[config.mk]
export PLATFORM = asap7
export DESIGN_NAME = fetch_stage_flat
export DESIGN_NICKNAME = d
export VERILOG_FILES = /design/src/rtl/fetch_stage_if.sv /design/src/rtl/fetch_stage.sv /design/src/flat_wrapper.sv
export SDC_FILE = /design/constraint.sdc
export NUM_CORES = 1
export LEC_CHECK = 0
export BUFFER_PORTS_ARGS = -buffer_cell BUFx3_ASAP7_75t_R
export CORE_UTILIZATION = 50
export CORNER = TC
export CTS_CLUSTER_SIZE = 8
export DETAILED_ROUTE_END_ITERATION = 10
export MAX_ROUTING_LAYER = M5
export PLACE_DENSITY = 0.76
export SKIP_CTS_REPAIR_TIMING = 1
export SKIP_LAST_GASP = 1
export SLEW_MARGIN = 20
export SYNTH_ARGS = -nofsm -noshare
export SYNTH_HDL_FRONTEND = slang
export SYNTH_SLANG_ARGS = --single-unit
[constraint.sdc]
# times in ps, capacitances in fF
create_clock -name clk -period 300 [get_ports clk]
set_input_delay 45 -clock clk [delete_from_list [all_inputs] [get_ports clk]]
set_output_delay 45 -clock clk [all_outputs]
set_load 2 [all_outputs]
[src/rtl/fetch_stage_if.sv]
// Bundles the program-memory port and the fetch/execute handshake of fetch_stage.
// master = the fetch stage itself, slave = its surroundings (memory + execute stage).
interface fetch_stage_if;
  logic [7:0] mem_addr;
  logic       mem_rd;
  logic [7:0] mem_rdata;
  logic       StageComplete;
  logic [7:0] NextPctr;
  logic       irq;
  logic [7:0] InteruptAdrReg;
  logic [4:0] StageRegInstr_out;
  logic [2:0] StageRegAddrMode_out;
  logic [7:0] StageRegData_out;
  logic [7:0] StageRegPCtr_out;
  logic       StageValid;
  logic       irq_ack;

  modport master (
    output mem_addr, mem_rd,
    input  mem_rdata,
    input  StageComplete, NextPctr, irq, InteruptAdrReg,
    output StageRegInstr_out, StageRegAddrMode_out, StageRegData_out, StageRegPCtr_out,
    output StageValid, irq_ack
  );

  modport slave (
    input  mem_addr, mem_rd,
    output mem_rdata,
    output StageComplete, NextPctr, irq, InteruptAdrReg,
    input  StageRegInstr_out, StageRegAddrMode_out, StageRegData_out, StageRegPCtr_out,
    input  StageValid, irq_ack
  );
endinterface

[src/rtl/fetch_stage.sv]
// Instruction fetch / stage register ahead of the accumulator execute stage.
// Fetches 1- or 2-byte instructions, holds them until StageComplete, then redirects the PC.
module fetch_stage #(
  parameter logic [7:0] RESET_PC      = 8'h00,
  parameter logic [2:0] INHERENT_MODE = 3'b000
) (
  input logic          clk,
  input logic          reset,
  fetch_stage_if.master bus
);

  localparam logic [2:0] S_OPC   = 3'd0;
  localparam logic [2:0] S_OPC_W = 3'd1;
  localparam logic [2:0] S_OPR   = 3'd2;
  localparam logic [2:0] S_OPR_W = 3'd3;
  localparam logic [2:0] S_ISSUE = 3'd4;

  logic [2:0] state_reg, state_next;
  logic [7:0] pc_reg, pc_next;
  logic [7:0] addr_reg, addr_next;
  logic       irq_pending_reg, irq_pending_next;
  logic       irq_ack_reg, irq_ack_next;
  logic       valid_reg, valid_next;
  logic [4:0] instr_reg, instr_next;
  logic [2:0] mode_reg, mode_next;
  logic [7:0] data_reg, data_next;
  logic [7:0] pctr_reg, pctr_next;

  logic       complete;
  logic       take_irq;
  logic [7:0] redirect_pc;

  // An irq arriving in the very cycle of StageComplete is already taken at that edge.
  assign complete    = (state_reg == S_ISSUE) && bus.StageComplete;
  assign take_irq    = complete && (irq_pending_reg || bus.irq);
  assign redirect_pc = take_irq ? bus.InteruptAdrReg : bus.NextPctr;

  always_comb begin
    state_next       = state_reg;
    pc_next          = pc_reg;
    addr_next        = addr_reg;
    valid_next       = valid_reg;
    instr_next       = instr_reg;
    mode_next        = mode_reg;
    data_next        = data_reg;
    pctr_next        = pctr_reg;
    irq_ack_next     = take_irq;
    irq_pending_next = take_irq ? 1'b0 : (irq_pending_reg | bus.irq);

    case (state_reg)
      S_OPC: state_next = S_OPC_W;
      S_OPC_W: begin
        instr_next = bus.mem_rdata[7:3];
        mode_next  = bus.mem_rdata[2:0];
        pctr_next  = pc_reg;
        if (bus.mem_rdata[2:0] == INHERENT_MODE) begin
          data_next  = 8'h00;
          valid_next = 1'b1;
          state_next = S_ISSUE;
        end else begin
          addr_next  = pc_reg + 8'd1;
          state_next = S_OPR;
        end
      end
      S_OPR: state_next = S_OPR_W;
      S_OPR_W: begin
        data_next  = bus.mem_rdata;
        valid_next = 1'b1;
        state_next = S_ISSUE;
      end
      S_ISSUE: begin
        if (complete) begin
          pc_next    = redirect_pc;
          addr_next  = redirect_pc;
          valid_next = 1'b0;
          state_next = S_OPC;
        end
      end
      default: state_next = S_OPC;
    endcase
  end

  always_ff @(posedge clk or posedge reset) begin
    if (reset) begin
      state_reg       <= S_OPC;
      pc_reg          <= RESET_PC;
      addr_reg        <= RESET_PC;
      irq_pending_reg <= 1'b0;
      irq_ack_reg     <= 1'b0;
      valid_reg       <= 1'b0;
      instr_reg       <= 5'd0;
      mode_reg        <= 3'd0;
      data_reg        <= 8'h00;
      pctr_reg        <= 8'h00;
    end else begin
      state_reg       <= state_next;
      pc_reg          <= pc_next;
      addr_reg        <= addr_next;
      irq_pending_reg <= irq_pending_next;
      irq_ack_reg     <= irq_ack_next;
      valid_reg       <= valid_next;
      instr_reg       <= instr_next;
      mode_reg        <= mode_next;
      data_reg        <= data_next;
      pctr_reg        <= pctr_next;
    end
  end

  // Read strobe is decoded from state; gated so it reads 0 while reset is held.
  assign bus.mem_rd               = ~reset && ((state_reg == S_OPC) || (state_reg == S_OPR));
  assign bus.mem_addr             = addr_reg;
  assign bus.StageValid           = valid_reg;
  assign bus.irq_ack              = irq_ack_reg;
  assign bus.StageRegInstr_out    = instr_reg;
  assign bus.StageRegAddrMode_out = mode_reg;
  assign bus.StageRegData_out     = data_reg;
  assign bus.StageRegPCtr_out     = pctr_reg;

endmodule

[src/flat_wrapper.sv]
// flat-port wrapper written by rule: the top's interface ports become plain ports
module fetch_stage_flat 
#(
  parameter logic [7:0] RESET_PC      = 8'h00,
  parameter logic [2:0] INHERENT_MODE = 3'b000
)
  (clk, reset, bus_mem_addr, bus_mem_rd, bus_mem_rdata, bus_StageComplete, bus_NextPctr, bus_irq, bus_InteruptAdrReg, bus_StageRegInstr_out, bus_StageRegAddrMode_out, bus_StageRegData_out, bus_StageRegPCtr_out, bus_StageValid, bus_irq_ack);
  fetch_stage_if bus_i ();
  input logic clk;
  input logic reset;
  output wire logic [$bits(bus_i.mem_addr)-1:0] bus_mem_addr;
  output wire logic [$bits(bus_i.mem_rd)-1:0] bus_mem_rd;
  input wire logic [$bits(bus_i.mem_rdata)-1:0] bus_mem_rdata;
  input wire logic [$bits(bus_i.StageComplete)-1:0] bus_StageComplete;
  input wire logic [$bits(bus_i.NextPctr)-1:0] bus_NextPctr;
  input wire logic [$bits(bus_i.irq)-1:0] bus_irq;
  input wire logic [$bits(bus_i.InteruptAdrReg)-1:0] bus_InteruptAdrReg;
  output wire logic [$bits(bus_i.StageRegInstr_out)-1:0] bus_StageRegInstr_out;
  output wire logic [$bits(bus_i.StageRegAddrMode_out)-1:0] bus_StageRegAddrMode_out;
  output wire logic [$bits(bus_i.StageRegData_out)-1:0] bus_StageRegData_out;
  output wire logic [$bits(bus_i.StageRegPCtr_out)-1:0] bus_StageRegPCtr_out;
  output wire logic [$bits(bus_i.StageValid)-1:0] bus_StageValid;
  output wire logic [$bits(bus_i.irq_ack)-1:0] bus_irq_ack;
  assign bus_mem_addr = bus_i.mem_addr;
  assign bus_mem_rd = bus_i.mem_rd;
  assign bus_i.mem_rdata = bus_mem_rdata;
  assign bus_i.StageComplete = bus_StageComplete;
  assign bus_i.NextPctr = bus_NextPctr;
  assign bus_i.irq = bus_irq;
  assign bus_i.InteruptAdrReg = bus_InteruptAdrReg;
  assign bus_StageRegInstr_out = bus_i.StageRegInstr_out;
  assign bus_StageRegAddrMode_out = bus_i.StageRegAddrMode_out;
  assign bus_StageRegData_out = bus_i.StageRegData_out;
  assign bus_StageRegPCtr_out = bus_i.StageRegPCtr_out;
  assign bus_StageValid = bus_i.StageValid;
  assign bus_irq_ack = bus_i.irq_ack;
  fetch_stage #(.RESET_PC(RESET_PC), .INHERENT_MODE(INHERENT_MODE)) u_core (.clk(clk), .reset(reset), .bus(bus_i));
endmodule
Word-level counts from Yosys, hierarchy flattened
Cells that the tools add are included.

Flip-flop bits (word level): 46.

Eq/ne operators: 7. Reduce and logical (&&, ||, !) cells: 14. Add/subtract/negate cells: 1. Bitwise operators: 2. Multiplexer cells: 13.

Operator list (count): $mux W8 (4); $pmux W8 S2 (2); $pmux W3 S5 (1); $add A8 B1 Y8 const B (1); $eq A3 B2 Y1 const B (2); $logic_not A3 Y1 (2); $mux W3 (2); $reduce_and A3 Y1 (2); $ne A2 B1 Y1 const B (2); $reduce_and A2 Y1 (2); $reduce_bool A2 Y1 (2); $eq A3 B1 Y1 const B (1); $eq A3 B3 Y1 const B (1); $logic_and A1 B1 Y1 (3); $mux W1 (3); $pmux W1 S3 (1); $reduce_bool A3 Y1 (1); $logic_or A1 B1 Y1 (2); $ne A2 B2 Y1 const B (1); $not A1 Y1 (1); $or A1 B1 Y1 (1).

Longest topological paths before layout
Gate-level depths: netlist of the first run.

Depth in word-level cells: 6. Gate-level depth with buffers: 8.

Least setup slack after synthesis of the first run
OpenSTA, ideal clock, no wires.

Kind: input to output. Start: input reset. End: output bus_mem_rd. Setup slack: 22.2 ps. Stages: 2. Path buffers: 0. Required time: 255.0 ps. Data arrival time: 232.8 ps. Path through: INVx1 AND2x2.

Word-level cells in the longest chain between the ends: 2.

RTL lines: start, declared (RTL line flat_wrapper.sv:10) `input logic reset;`; $not A1 Y1 (RTL line fetch_stage.sv:110) `assign bus.mem_rd = ~reset && ((state_reg == S_OPC) || (state_reg == S_OPR));`; $logic_and A1 B1 Y1 (RTL line fetch_stage.sv:110); end, declared (RTL line flat_wrapper.sv:12) `output wire logic [$bits(bus_i.mem_rd)-1:0] bus_mem_rd;`.

Every way passes these cells.

Final worst setup path of the first run
Start: register u_core.pc_reg[1]. End: register u_core.addr_reg[7], in the netlist u_core.bus.mem_addr[7].

Word-level cells in the longest chain between the ends: 3.

RTL lines: start, declared (RTL line fetch_stage.sv:19) `logic [7:0] pc_reg, pc_next;`; start signal, assigned (RTL line fetch_stage.sv:97) `pc_reg <= pc_next;`; $add A8 B1 Y8 (RTL line fetch_stage.sv:61) `addr_next = pc_reg + 8'd1;`; $mux W8 (RTL line fetch_stage.sv:56) `if (bus.mem_rdata[2:0] == INHERENT_MODE) begin`; $pmux W8 S2 (RTL line fetch_stage.sv:50) `case (state_reg)`; end signal, assigned (RTL line fetch_stage.sv:98) `addr_reg <= addr_next;`; end, declared (RTL line fetch_stage.sv:20) `logic [7:0] addr_reg, addr_next;`.

Every way passes these cells. The select of a mux whose other input is x is not followed. A chain may end at the register's enable or synchronous reset.

==> flow_summary.ini, run 1 <==
[outcome]
outcome = finished, final reports clean

[layout]
antenna_cells = 0
fillCellCount = 378
drive_gt1_share_pct = 42.8
fin_nets = 389
regArea_sq_um = 17.4
syn_to_final_growth_pct = 30.0
fin_cells = 422
multi_input_area_sq_um = 14.0

[synthesis]
syn_inst = 238
ys_seq_area_share_pct = 50.2
ys_warn_count = 1
ys_types = 34
synth_top_area_cell = DFFASRHQNx1
synth.top_cell.area_share_pct = 50.2
synth_area_sq_um = 34.7
ys_seq_elements = 46
syn_area_per_cell_sq_um = 0.146
ys_top_cells_by_area = DFFASRHQNx1 50%, OA21x2 9.7%, INVx1 5.7%, NAND2x1 3.8%, AO22x1 3.0%

[sta]
tightest_slew_ps = 138
min_period_ps = 280
hold_viol = 0
drv_slew = 0
rsz0062_at_grt = no
fin_crit_sh_pct = 93.4
timing.hold.ws_ps = 5.02
clock.fmax_ghz = 3.57
skew_ps = 6.30
maxSlewHeadroom_pct = 56.9
tns_ps = 0
setup_viol = 0

[power]
finalPower_uw = 1020
power.share.clock_pct = 8.7
comb_power_share_pct = 55.9
netSwitchingFraction_pct = 37.5
p_switching_uw = 380
seqPwrFrac_pct = 35.3
power_density_nw_per_um2 = 22500
internal_power_uw = 634
p_leak_uw = 0.0319
vdd_drop_max_mv = 4.68

[routing]
drc = 0
drt-total-wl_um = 694
drt_first_pass_iters = 2
drtIter0Drc = 24
wl_m2_um = 283
wl_m4_um = 51
ant_nets = 0
wl_m3_um = 326
viasPerCell = 5.96
wl_per_cell_um = 1.64
num_vias = 2517

[cts]
htree_levels = 2
clk_path_buf_depth = 2
clk_latency_ps = 58
cts_tree = built
cts_buffers = 5
clk_pin_slew_ps = 46
clock-root-buffer = BUFx2
cts.sinks = 46

[die]
die_h_um = 10.3
coreArea_sq_um = 66.9
num_rows = 30
fp.dieW_um = 10.3
pin_count = 63
start_util_pct = 51.9
dieArea_sq_um = 107

[worst_setup_path]
start_kind = flip-flop
max_stage_delay_ps = 84
critPathCaptureType = flip-flop
path_delay_family = simple AND/OR/NAND/NOR gates
critPathBufInv = 0
worstPathArrival_ps = 324
cp_cell_sequence = OR5x1, OR3x1, XOR2x2, OA211x2, AO21x2
worstPathRequired_ps = 344
cp_slowest_cell = DFFASRHQNx1
worstPathMaxFanout = 5
worstSetupPathType = flip-flop to flip-flop

[placed_design]
dp_hpwl_um = 540
port-buffer-count = 62
gp_congestion = 0.564
dp_cells = 404

[grt]
m2_usage_pct = 19.6
grt_max_degree = 47
top_usage_layer = M2
grt-ovfl-total = 0
grt_util_m3_pct = 15.1
grt_pass1_vias = 2304
grt_pass1_wl_um = 1100
globalRouteTotalUtil_pct = 10.5
m4_usage_pct = 2.13

[job]
cap_viol_max_count = 0

[worst_hold_path]
hold_path_class = input pin to flip-flop
cells by family (layout without fill, tap and decap cells):
group | after synthesis | count (layout) | share of synthesized area [%]
buffers and inverters | 57 | 136 | 9.41
and+or+nand+nor | 64 | 64 | 16.7
xor gates and xnor gates | 5 | 5 | 2.31
AOI/OAI and AO/OA | 65 | 65 | 21.2
DFF | 46 | 46 | 50.2
other | 1 | 46 | 0.126
stage by stage:
stage	util, %	setup WS [ps]	cell area [sq um]
final	67.4	19.9	45.1
after global routing	67.4	14.7	45.1
after CTS	66.3	20.7	44.4
after detailed placement	65.1	30.5	43.5
after global placement	65.1	34.3	43.5
after floorplan	-	22.2	36.7
layout by cell type (no fill, tap or decap), types with 2 or more instances in the layout:
cell / n
AOI211x1: 2
INVx1: 44
OR3x1: 12
AND2x2: 6
OR2x2: 11
TIEHIx1: 46
OAI22x1: 2
BUFx3: 73
AND3x1: 11
BUFx2: 15
AO21x1: 8
AO22x1: 8
NOR2x1: 2
NAND2x1: 15
XOR2x2: 2
XNOR2x2: 3
OA22x2: 2
DFFASRHQNx1: 46
OAI21x1: 5
AND4x1: 2
INVx4: 2
OA21x2: 33
cell type report:
class | count | share of cell area (%)
sequential | 46 | 38.6
multi-input combinational | 134 | 31.0
timing repair buffer | 83 | 15.8
tie | 46 | 4.46
inverter | 45 | 4.39
tap | 60 | 3.88
clock inverter | 3 | 1.10
clock buffer | 5 | 0.808
layer usage:
layer	vias to the layer above	share of wire (%)
M1	974	-
M2	1351	41
M3	152	47
M4	40	7.3
M5	0	4.8
M6	0	0
M7	-	0
worst paths after layout:
kind | cells past startpoint | startpoint | slack [ps] | to
setup / recovery | 5 | u_core.pc_reg[1] | 20 | u_core.bus.mem_addr[7]
hold / removal | 3 | bus_NextPctr[0] | 5 | u_core.bus.mem_addr[0]
setup reg to reg | 5 | u_core.pc_reg[1] | 20 | u_core.bus.mem_addr[7]
hold reg to reg | 1 | u_core.bus.mem_addr[0] | 55 | u_core.bus.mem_addr[0]
max in group asynchronous | 3 | reset | 235 | u_core.irq_pending_reg
min in group asynchronous | 3 | reset | 30 | u_core.bus.StageRegPCtr_out[2]
worst min-delay path: cells and delay by family:
kind / cells / cell delay [ps]
AO/OA/AOI/OAI: 2 / 26
buffers and inverters: 1 / 15
synth_stat cells:
library cell,number
AO21x1,8
OA22x2,2
OR3x1,12
XOR2x2,2
NAND2x2,1
BUFx3,1
OAI22x1,2
BUFx2,5
AO21x2,1
BUFx8,1
AO221x1,1
XNOR2x2,3
OR4x2,1
INVx1,45
AND4x1,2
AND3x1,11
BUFx6f,3
OR5x1,1
OA211x2,1
OR2x2,11
OA21x2,33
DFFASRHQNx1,46
BUFx4f,2
AOI211x1,2
AO22x1,8
OR2x4,1
TIEHIx1,1
OA31x2,1
AND5x1,1
NAND2x1,15
OAI21x1,5
AOI22x1,1
NOR2x1,2
AND2x2,6
power by group through the flow:
| stage | clock, uW | combinational, uW | sequential, uW |
|---|---|---|---|
| 3_5_place_dp | 0 | 566 | 367 |
| 3_3_place_gp | 0 | 562 | 365 |
| 4_1_cts | 89.6 | 569 | 359 |
| 5_1_grt | 96.3 | 593 | 365 |
| 2_1_floorplan | 0 | 424 | 364 |
| 6_report | 88.6 | 568 | 359 |
No activity file was read; power rests on OpenSTA's default activity.
==> inputs of run 2 (changes only) <==
--- a/config.mk
+++ b/config.mk
@@ -6,12 +6,12 @@
 export NUM_CORES = 1
 export LEC_CHECK = 0
 export BUFFER_PORTS_ARGS = -buffer_cell BUFx3_ASAP7_75t_R
-export CORE_UTILIZATION = 50
+export CORE_UTILIZATION = 45
 export CORNER = TC
 export CTS_CLUSTER_SIZE = 8
 export DETAILED_ROUTE_END_ITERATION = 10
 export MAX_ROUTING_LAYER = M5
-export PLACE_DENSITY = 0.76
+export PLACE_DENSITY = 0.7
 export SKIP_CTS_REPAIR_TIMING = 1
 export SKIP_LAST_GASP = 1
 export SLEW_MARGIN = 20
==> constraint.sdc (replaced) <==
# times in ps, capacitances in fF
create_clock -name clk -period 340 [get_ports clk]
set_input_delay 51 -clock clk [delete_from_list [all_inputs] [get_ports clk]]
set_output_delay 51 -clock clk [all_outputs]
set_load 2 [all_outputs]
==> run 2 against run 1 <==
Sequential power fell by 9.7%. Die area rose by 8.9%. Sequential share of layout area rose by 1.1 points. Largest cell class unchanged. Highest routed layer unchanged.
==> flow_summary.ini, run 2 (synthesized netlist as in run 1, its figures left out) <==
[layout]
drive_gt1_share_pct = 40.5
most-common-layout-cells = 68 x BUFx3, 46 x DFFASRHQNx1, 46 x TIEHIx1, 44 x INVx1, 33 x OA21x2
multi_input_area_sq_um = 14.0
regArea_sq_um = 17.4
fillCellCount = 443
final_core_util_pct = 58.1
final_common_cell = BUFx3
syn_to_final_growth_pct = 26.5
fin_cells = 412
final_cell_area_sq_um = 43.9
fin_nets = 375
antenna_cells = 0

[worst_setup_path]
worstSetupPathType = flip-flop to flip-flop
path_delay_family = simple AND/OR/NAND/NOR gates
start_kind = flip-flop
critPathCaptureType = flip-flop
cp_slowest_cell = DFFASRHQNx1
critPathBufInv = 0
max_stage_delay_ps = 98
worstPathMaxFanout = 7
worstPathRequired_ps = 382
worstPathArrival_ps = 339
cp_cell_sequence = OR5x1, OR3x1, XOR2x2, OA211x2, AO21x2

[job]
cap_viol_max_count = 0

[placed_design]
port-buffer-count = 62
gp_congestion = 0.556
placed_area_sq_um = 43.2
dp_hpwl_um = 541
pre_cts_ws_ps = 53.4
dp_cells = 403

[routing]
wl_m4_um = 69
wl_m3_um = 331
wl_per_cell_um = 1.69
viasPerCell = 5.97
wl_m2_um = 264
drt-total-wl_um = 697
num_vias = 2460
drtIter0Drc = 77
drt_first_pass_iters = 2
drc = 0
ant_nets = 0

[cts]
cts.sinks = 46
clock-root-buffer = BUFx2
clk_pin_slew_ps = 45
cts_buffers = 5
clk_path_buf_depth = 2
clk_latency_ps = 57
htree_levels = 2
cts_tree = built

[die]
dieArea_sq_um = 116
fp.dieW_um = 10.8
coreArea_sq_um = 75.6
pin_count = 63
die_h_um = 10.8
num_rows = 32
start_util_pct = 45.9

[outcome]
outcome = finished, final reports clean

[sta]
min_period_ps = 297
hold_viol = 0
skew_ps = 6.14
clock.fmax_ghz = 3.37
setup_viol = 0
drv_slew = 0
tightest_slew_ps = 137
fin_ws_ps = 43.5
maxSlewHeadroom_pct = 57.2
fin_crit_sh_pct = 87.2
rsz0062_at_grt = no
tns_ps = 0

[grt]
grt_pass1_wl_um = 1130
globalRouteTotalUtil_pct = 10.1
grt-ovfl-total = 0
grt_pass1_vias = 2373
grt_max_degree = 47

[power]
p_leak_uw = 0.0307
vdd_drop_max_mv = 4.18
power_density_nw_per_um2 = 20000

[worst_hold_path]
hold_path_class = input pin to flip-flop
[run 2: worst paths after layout]
path	cells past startpoint	end	startpoint	slack, ps
min in group asynchronous	3	u_core.bus.StageRegPCtr_out[1]	reset	37
hold / removal	2	u_core.bus.StageRegData_out[3]	bus_mem_rdata[3]	3
hold reg to reg	1	u_core.bus.mem_addr[1]	u_core.bus.mem_addr[1]	57
setup / recovery	5	u_core.bus.mem_addr[7]	u_core.pc_reg[0]	43
max in group asynchronous	3	u_core.bus.StageRegData_out[2]	reset	269
setup reg to reg	5	u_core.bus.mem_addr[7]	u_core.pc_reg[0]	43
[run 2: power by group]
| group | internal, uW | switching (uW) | total [uW] |
|---|---|---|---|
| sequential | 274 | 49.9 | 324 |
| combinational | 255 | 225 | 481 |
| clock | 19.3 | 54.9 | 74.2 |
| total | 548 | 330 | 879 |
[run 2: stage by stage]
| stage | hold WS (ps) | total power, uW |
|---|---|---|
| floorplan | 47.4 | 696 |
| global placement | 57.6 | 810 |
| detailed placement | 57.3 | 814 |
| CTS | -6.40 | 883 |
| global route | 0.670 | 912 |
| finish | 3.15 | 879 |
[run 2: final cells by class]
| cell class | count | share of cell area [%] |
|---|---|---|
| timing repair buffer | 69 | 13.7 |
| sequential | 46 | 39.7 |
| tap | 64 | 4.25 |
| tie | 46 | 4.58 |
| clock inverter | 3 | 0.565 |
| inverter | 45 | 4.52 |
| clock buffer | 5 | 0.830 |
| multi-input combinational | 134 | 31.8 |
[run 2: layer usage]
| layer | global-route usage, % | up-vias | share of wire [%] |
|---|---|---|---|
| M1 | - | 946 | - |
| M2 | 17.5 | 1326 | 38 |
| M3 | 15.1 | 150 | 47 |
| M4 | 3.21 | 38 | 9.9 |
| M5 | 2.30 | 0 | 4.4 |
| M6 | - | 0 | 0 |
| M7 | - | - | 0 |
==> inputs of run 3 (changes only) <==
--- a/config.mk
+++ b/config.mk
@@ -6,12 +6,11 @@
 export NUM_CORES = 1
 export LEC_CHECK = 0
 export BUFFER_PORTS_ARGS = -buffer_cell BUFx3_ASAP7_75t_R
-export CORE_UTILIZATION = 45
+export CORE_UTILIZATION = 35
 export CORNER = TC
 export CTS_CLUSTER_SIZE = 8
 export DETAILED_ROUTE_END_ITERATION = 10
 export MAX_ROUTING_LAYER = M5
-export PLACE_DENSITY = 0.7
 export SKIP_CTS_REPAIR_TIMING = 1
 export SKIP_LAST_GASP = 1
 export SLEW_MARGIN = 20
==> run 3 against run 2 <==
Register-to-register slack lost 6 ps. Wire length rose by 4.0%. Global-route usage fell by 1.8 points. Flip-flop and latch count is the same. Clock-buffer cell count up 2. Non-clock buffer count up 2. Critical path depth stayed put. Final area rose by 1.3%. Cell count is 2.2% higher. Critical path type unchanged. Critical endpoint is now u_core.bus.mem_addr[2]. Largest cell class unchanged. Highest routed layer unchanged.
==> flow_summary.ini, run 3 (synthesized netlist as in run 1, its figures left out) <==
[die]
coreArea_sq_um = 96.1
fp.dieW_um = 12.0
die_h_um = 12.0
start_util_pct = 36.1
pin_count = 63
num_rows = 36
dieArea_sq_um = 143

[layout]
most-common-layout-cells = 69 x BUFx3, 46 x DFFASRHQNx1, 46 x TIEHIx1, 44 x INVx1, 33 x OA21x2
multi_input_area_sq_um = 14.0
antenna_cells = 0
regArea_sq_um = 17.4
final_common_cell = BUFx3
fin_nets = 377
drive_gt1_share_pct = 40.7
fillCellCount = 543
syn_to_final_growth_pct = 28.1

[routing]
wl_per_cell_um = 1.72
ant_nets = 0
drt_first_pass_iters = 2
wl_m3_um = 328
drtIter0Drc = 40
highest_layer = M5
viasPerCell = 5.98
drc = 0
num_vias = 2516
drt-total-wl_um = 725
wl_m2_um = 296
wl_m4_um = 58

[sta]
fin_crit_sh_pct = 88.9
tightest_slew_ps = 146
hold_viol = 0
maxSlewHeadroom_pct = 54.4
tns_ps = 0
clock.fmax_ghz = 3.31
skew_ps = 6.56
setup_viol = 0
drv_slew = 0
min_period_ps = 302
timing.hold.ws_ps = 4.87
rsz0062_at_grt = no

[power]
vdd_drop_max_mv = 5.22
power_density_nw_per_um2 = 20200
p_leak_uw = 0.0312

[outcome]
outcome = finished, final reports clean

[worst_setup_path]
worstSetupPathType = flip-flop to flip-flop
ff2ff_path_depth = 5
worstPathMaxFanout = 13
critPathCaptureType = flip-flop
reg2reg_from = u_core.state_reg[0]
r2r_slack_ps = 38
worstPathRequired_ps = 379
timing.rr.end = u_core.bus.mem_addr[2]
worstPathArrival_ps = 341
start_kind = flip-flop

[cts]
clock-root-buffer = BUFx2
cts.sinks = 46
clk_latency_ps = 56
htree_levels = 2
clk_pin_slew_ps = 43
cts_tree = built
cts_buffers = 5
clk_path_buf_depth = 2

[placed_design]
port-buffer-count = 62
gp_congestion = 0.583
dp_hpwl_um = 549

[worst_hold_path]
whs_path_depth = 2
min_from = bus_mem_rdata[3]
holdPathEnd = u_core.bus.StageRegData_out[3]
hold_path_class = input pin to flip-flop

[grt]
grt_max_degree = 47
grt_pass1_vias = 2247
grt-ovfl-total = 0
globalRouteTotalUtil_pct = 8.34
grt_pass1_wl_um = 1150

[job]
cap_viol_max_count = 0
-- run 3: worst max-delay path by stage --
stage,startpoint,end,slack [ps],depth (start not counted)
2_1_floorplan,reset,bus_mem_rd,50,2
6_report,u_core.state_reg[0],u_core.bus.mem_addr[2],38,5
3_3_place_gp,u_core.state_reg[0],u_core.bus.mem_addr[4],52,5
5_1_grt,u_core.state_reg[0],u_core.bus.mem_addr[3],35,5
4_1_cts,u_core.state_reg[0],u_core.bus.mem_addr[2],40,5
3_5_place_dp,u_core.state_reg[0],u_core.bus.mem_addr[4],50,5
-- run 3: layout make-up --
type                            count  area share [%]
Inverter                           45            4.46
Sequential cell                    46            39.2
Tie cell                           46            4.53
Timing Repair Buffer               71            13.9
Multi-Input combinational cell    134            31.4
Tap cell                           72            4.72
Clock buffer                        7            1.74
-- run 3: power breakdown --
part | total (uW) | switching [uW] | internal (uW) | leakage, uW
clock network | 90.1 | 50.4 | 39.7 | 0.000955
registers | 319 | 44.7 | 274 | 0.00827
logic | 489 | 231 | 258 | 0.0220
total | 897 | 326 | 571 | 0.0312
-- run 3: stage by stage --
stage	power, uW	std cells	utilization (%)	instance area, sq um	worst slack (ps)
floorplan	696	283	-	36.7	50.2
detailed placement	816	412	45.3	43.5	49.6
CTS	904	419	46.1	44.3	40.2
finish	897	421	46.3	44.5	37.9
global route	934	421	46.3	44.5	34.6
global placement	815	412	45.3	43.5	52.1
-- run 3: metal layers --
layer	vias up	global-route usage, %
M2	1374	15.3
M6	0	-
M1	949	-
M3	149	11.7
M4	44	2.01
M5	0	2.65
M7	-	-
-- run 3: worst max-delay path: stages, from the launching register on --
cell	delay, ps
DFFASRHQNx1	87
AND4x1	81
BUFx3	41
AND3x1	30
OA21x2	24
OA22x2	22
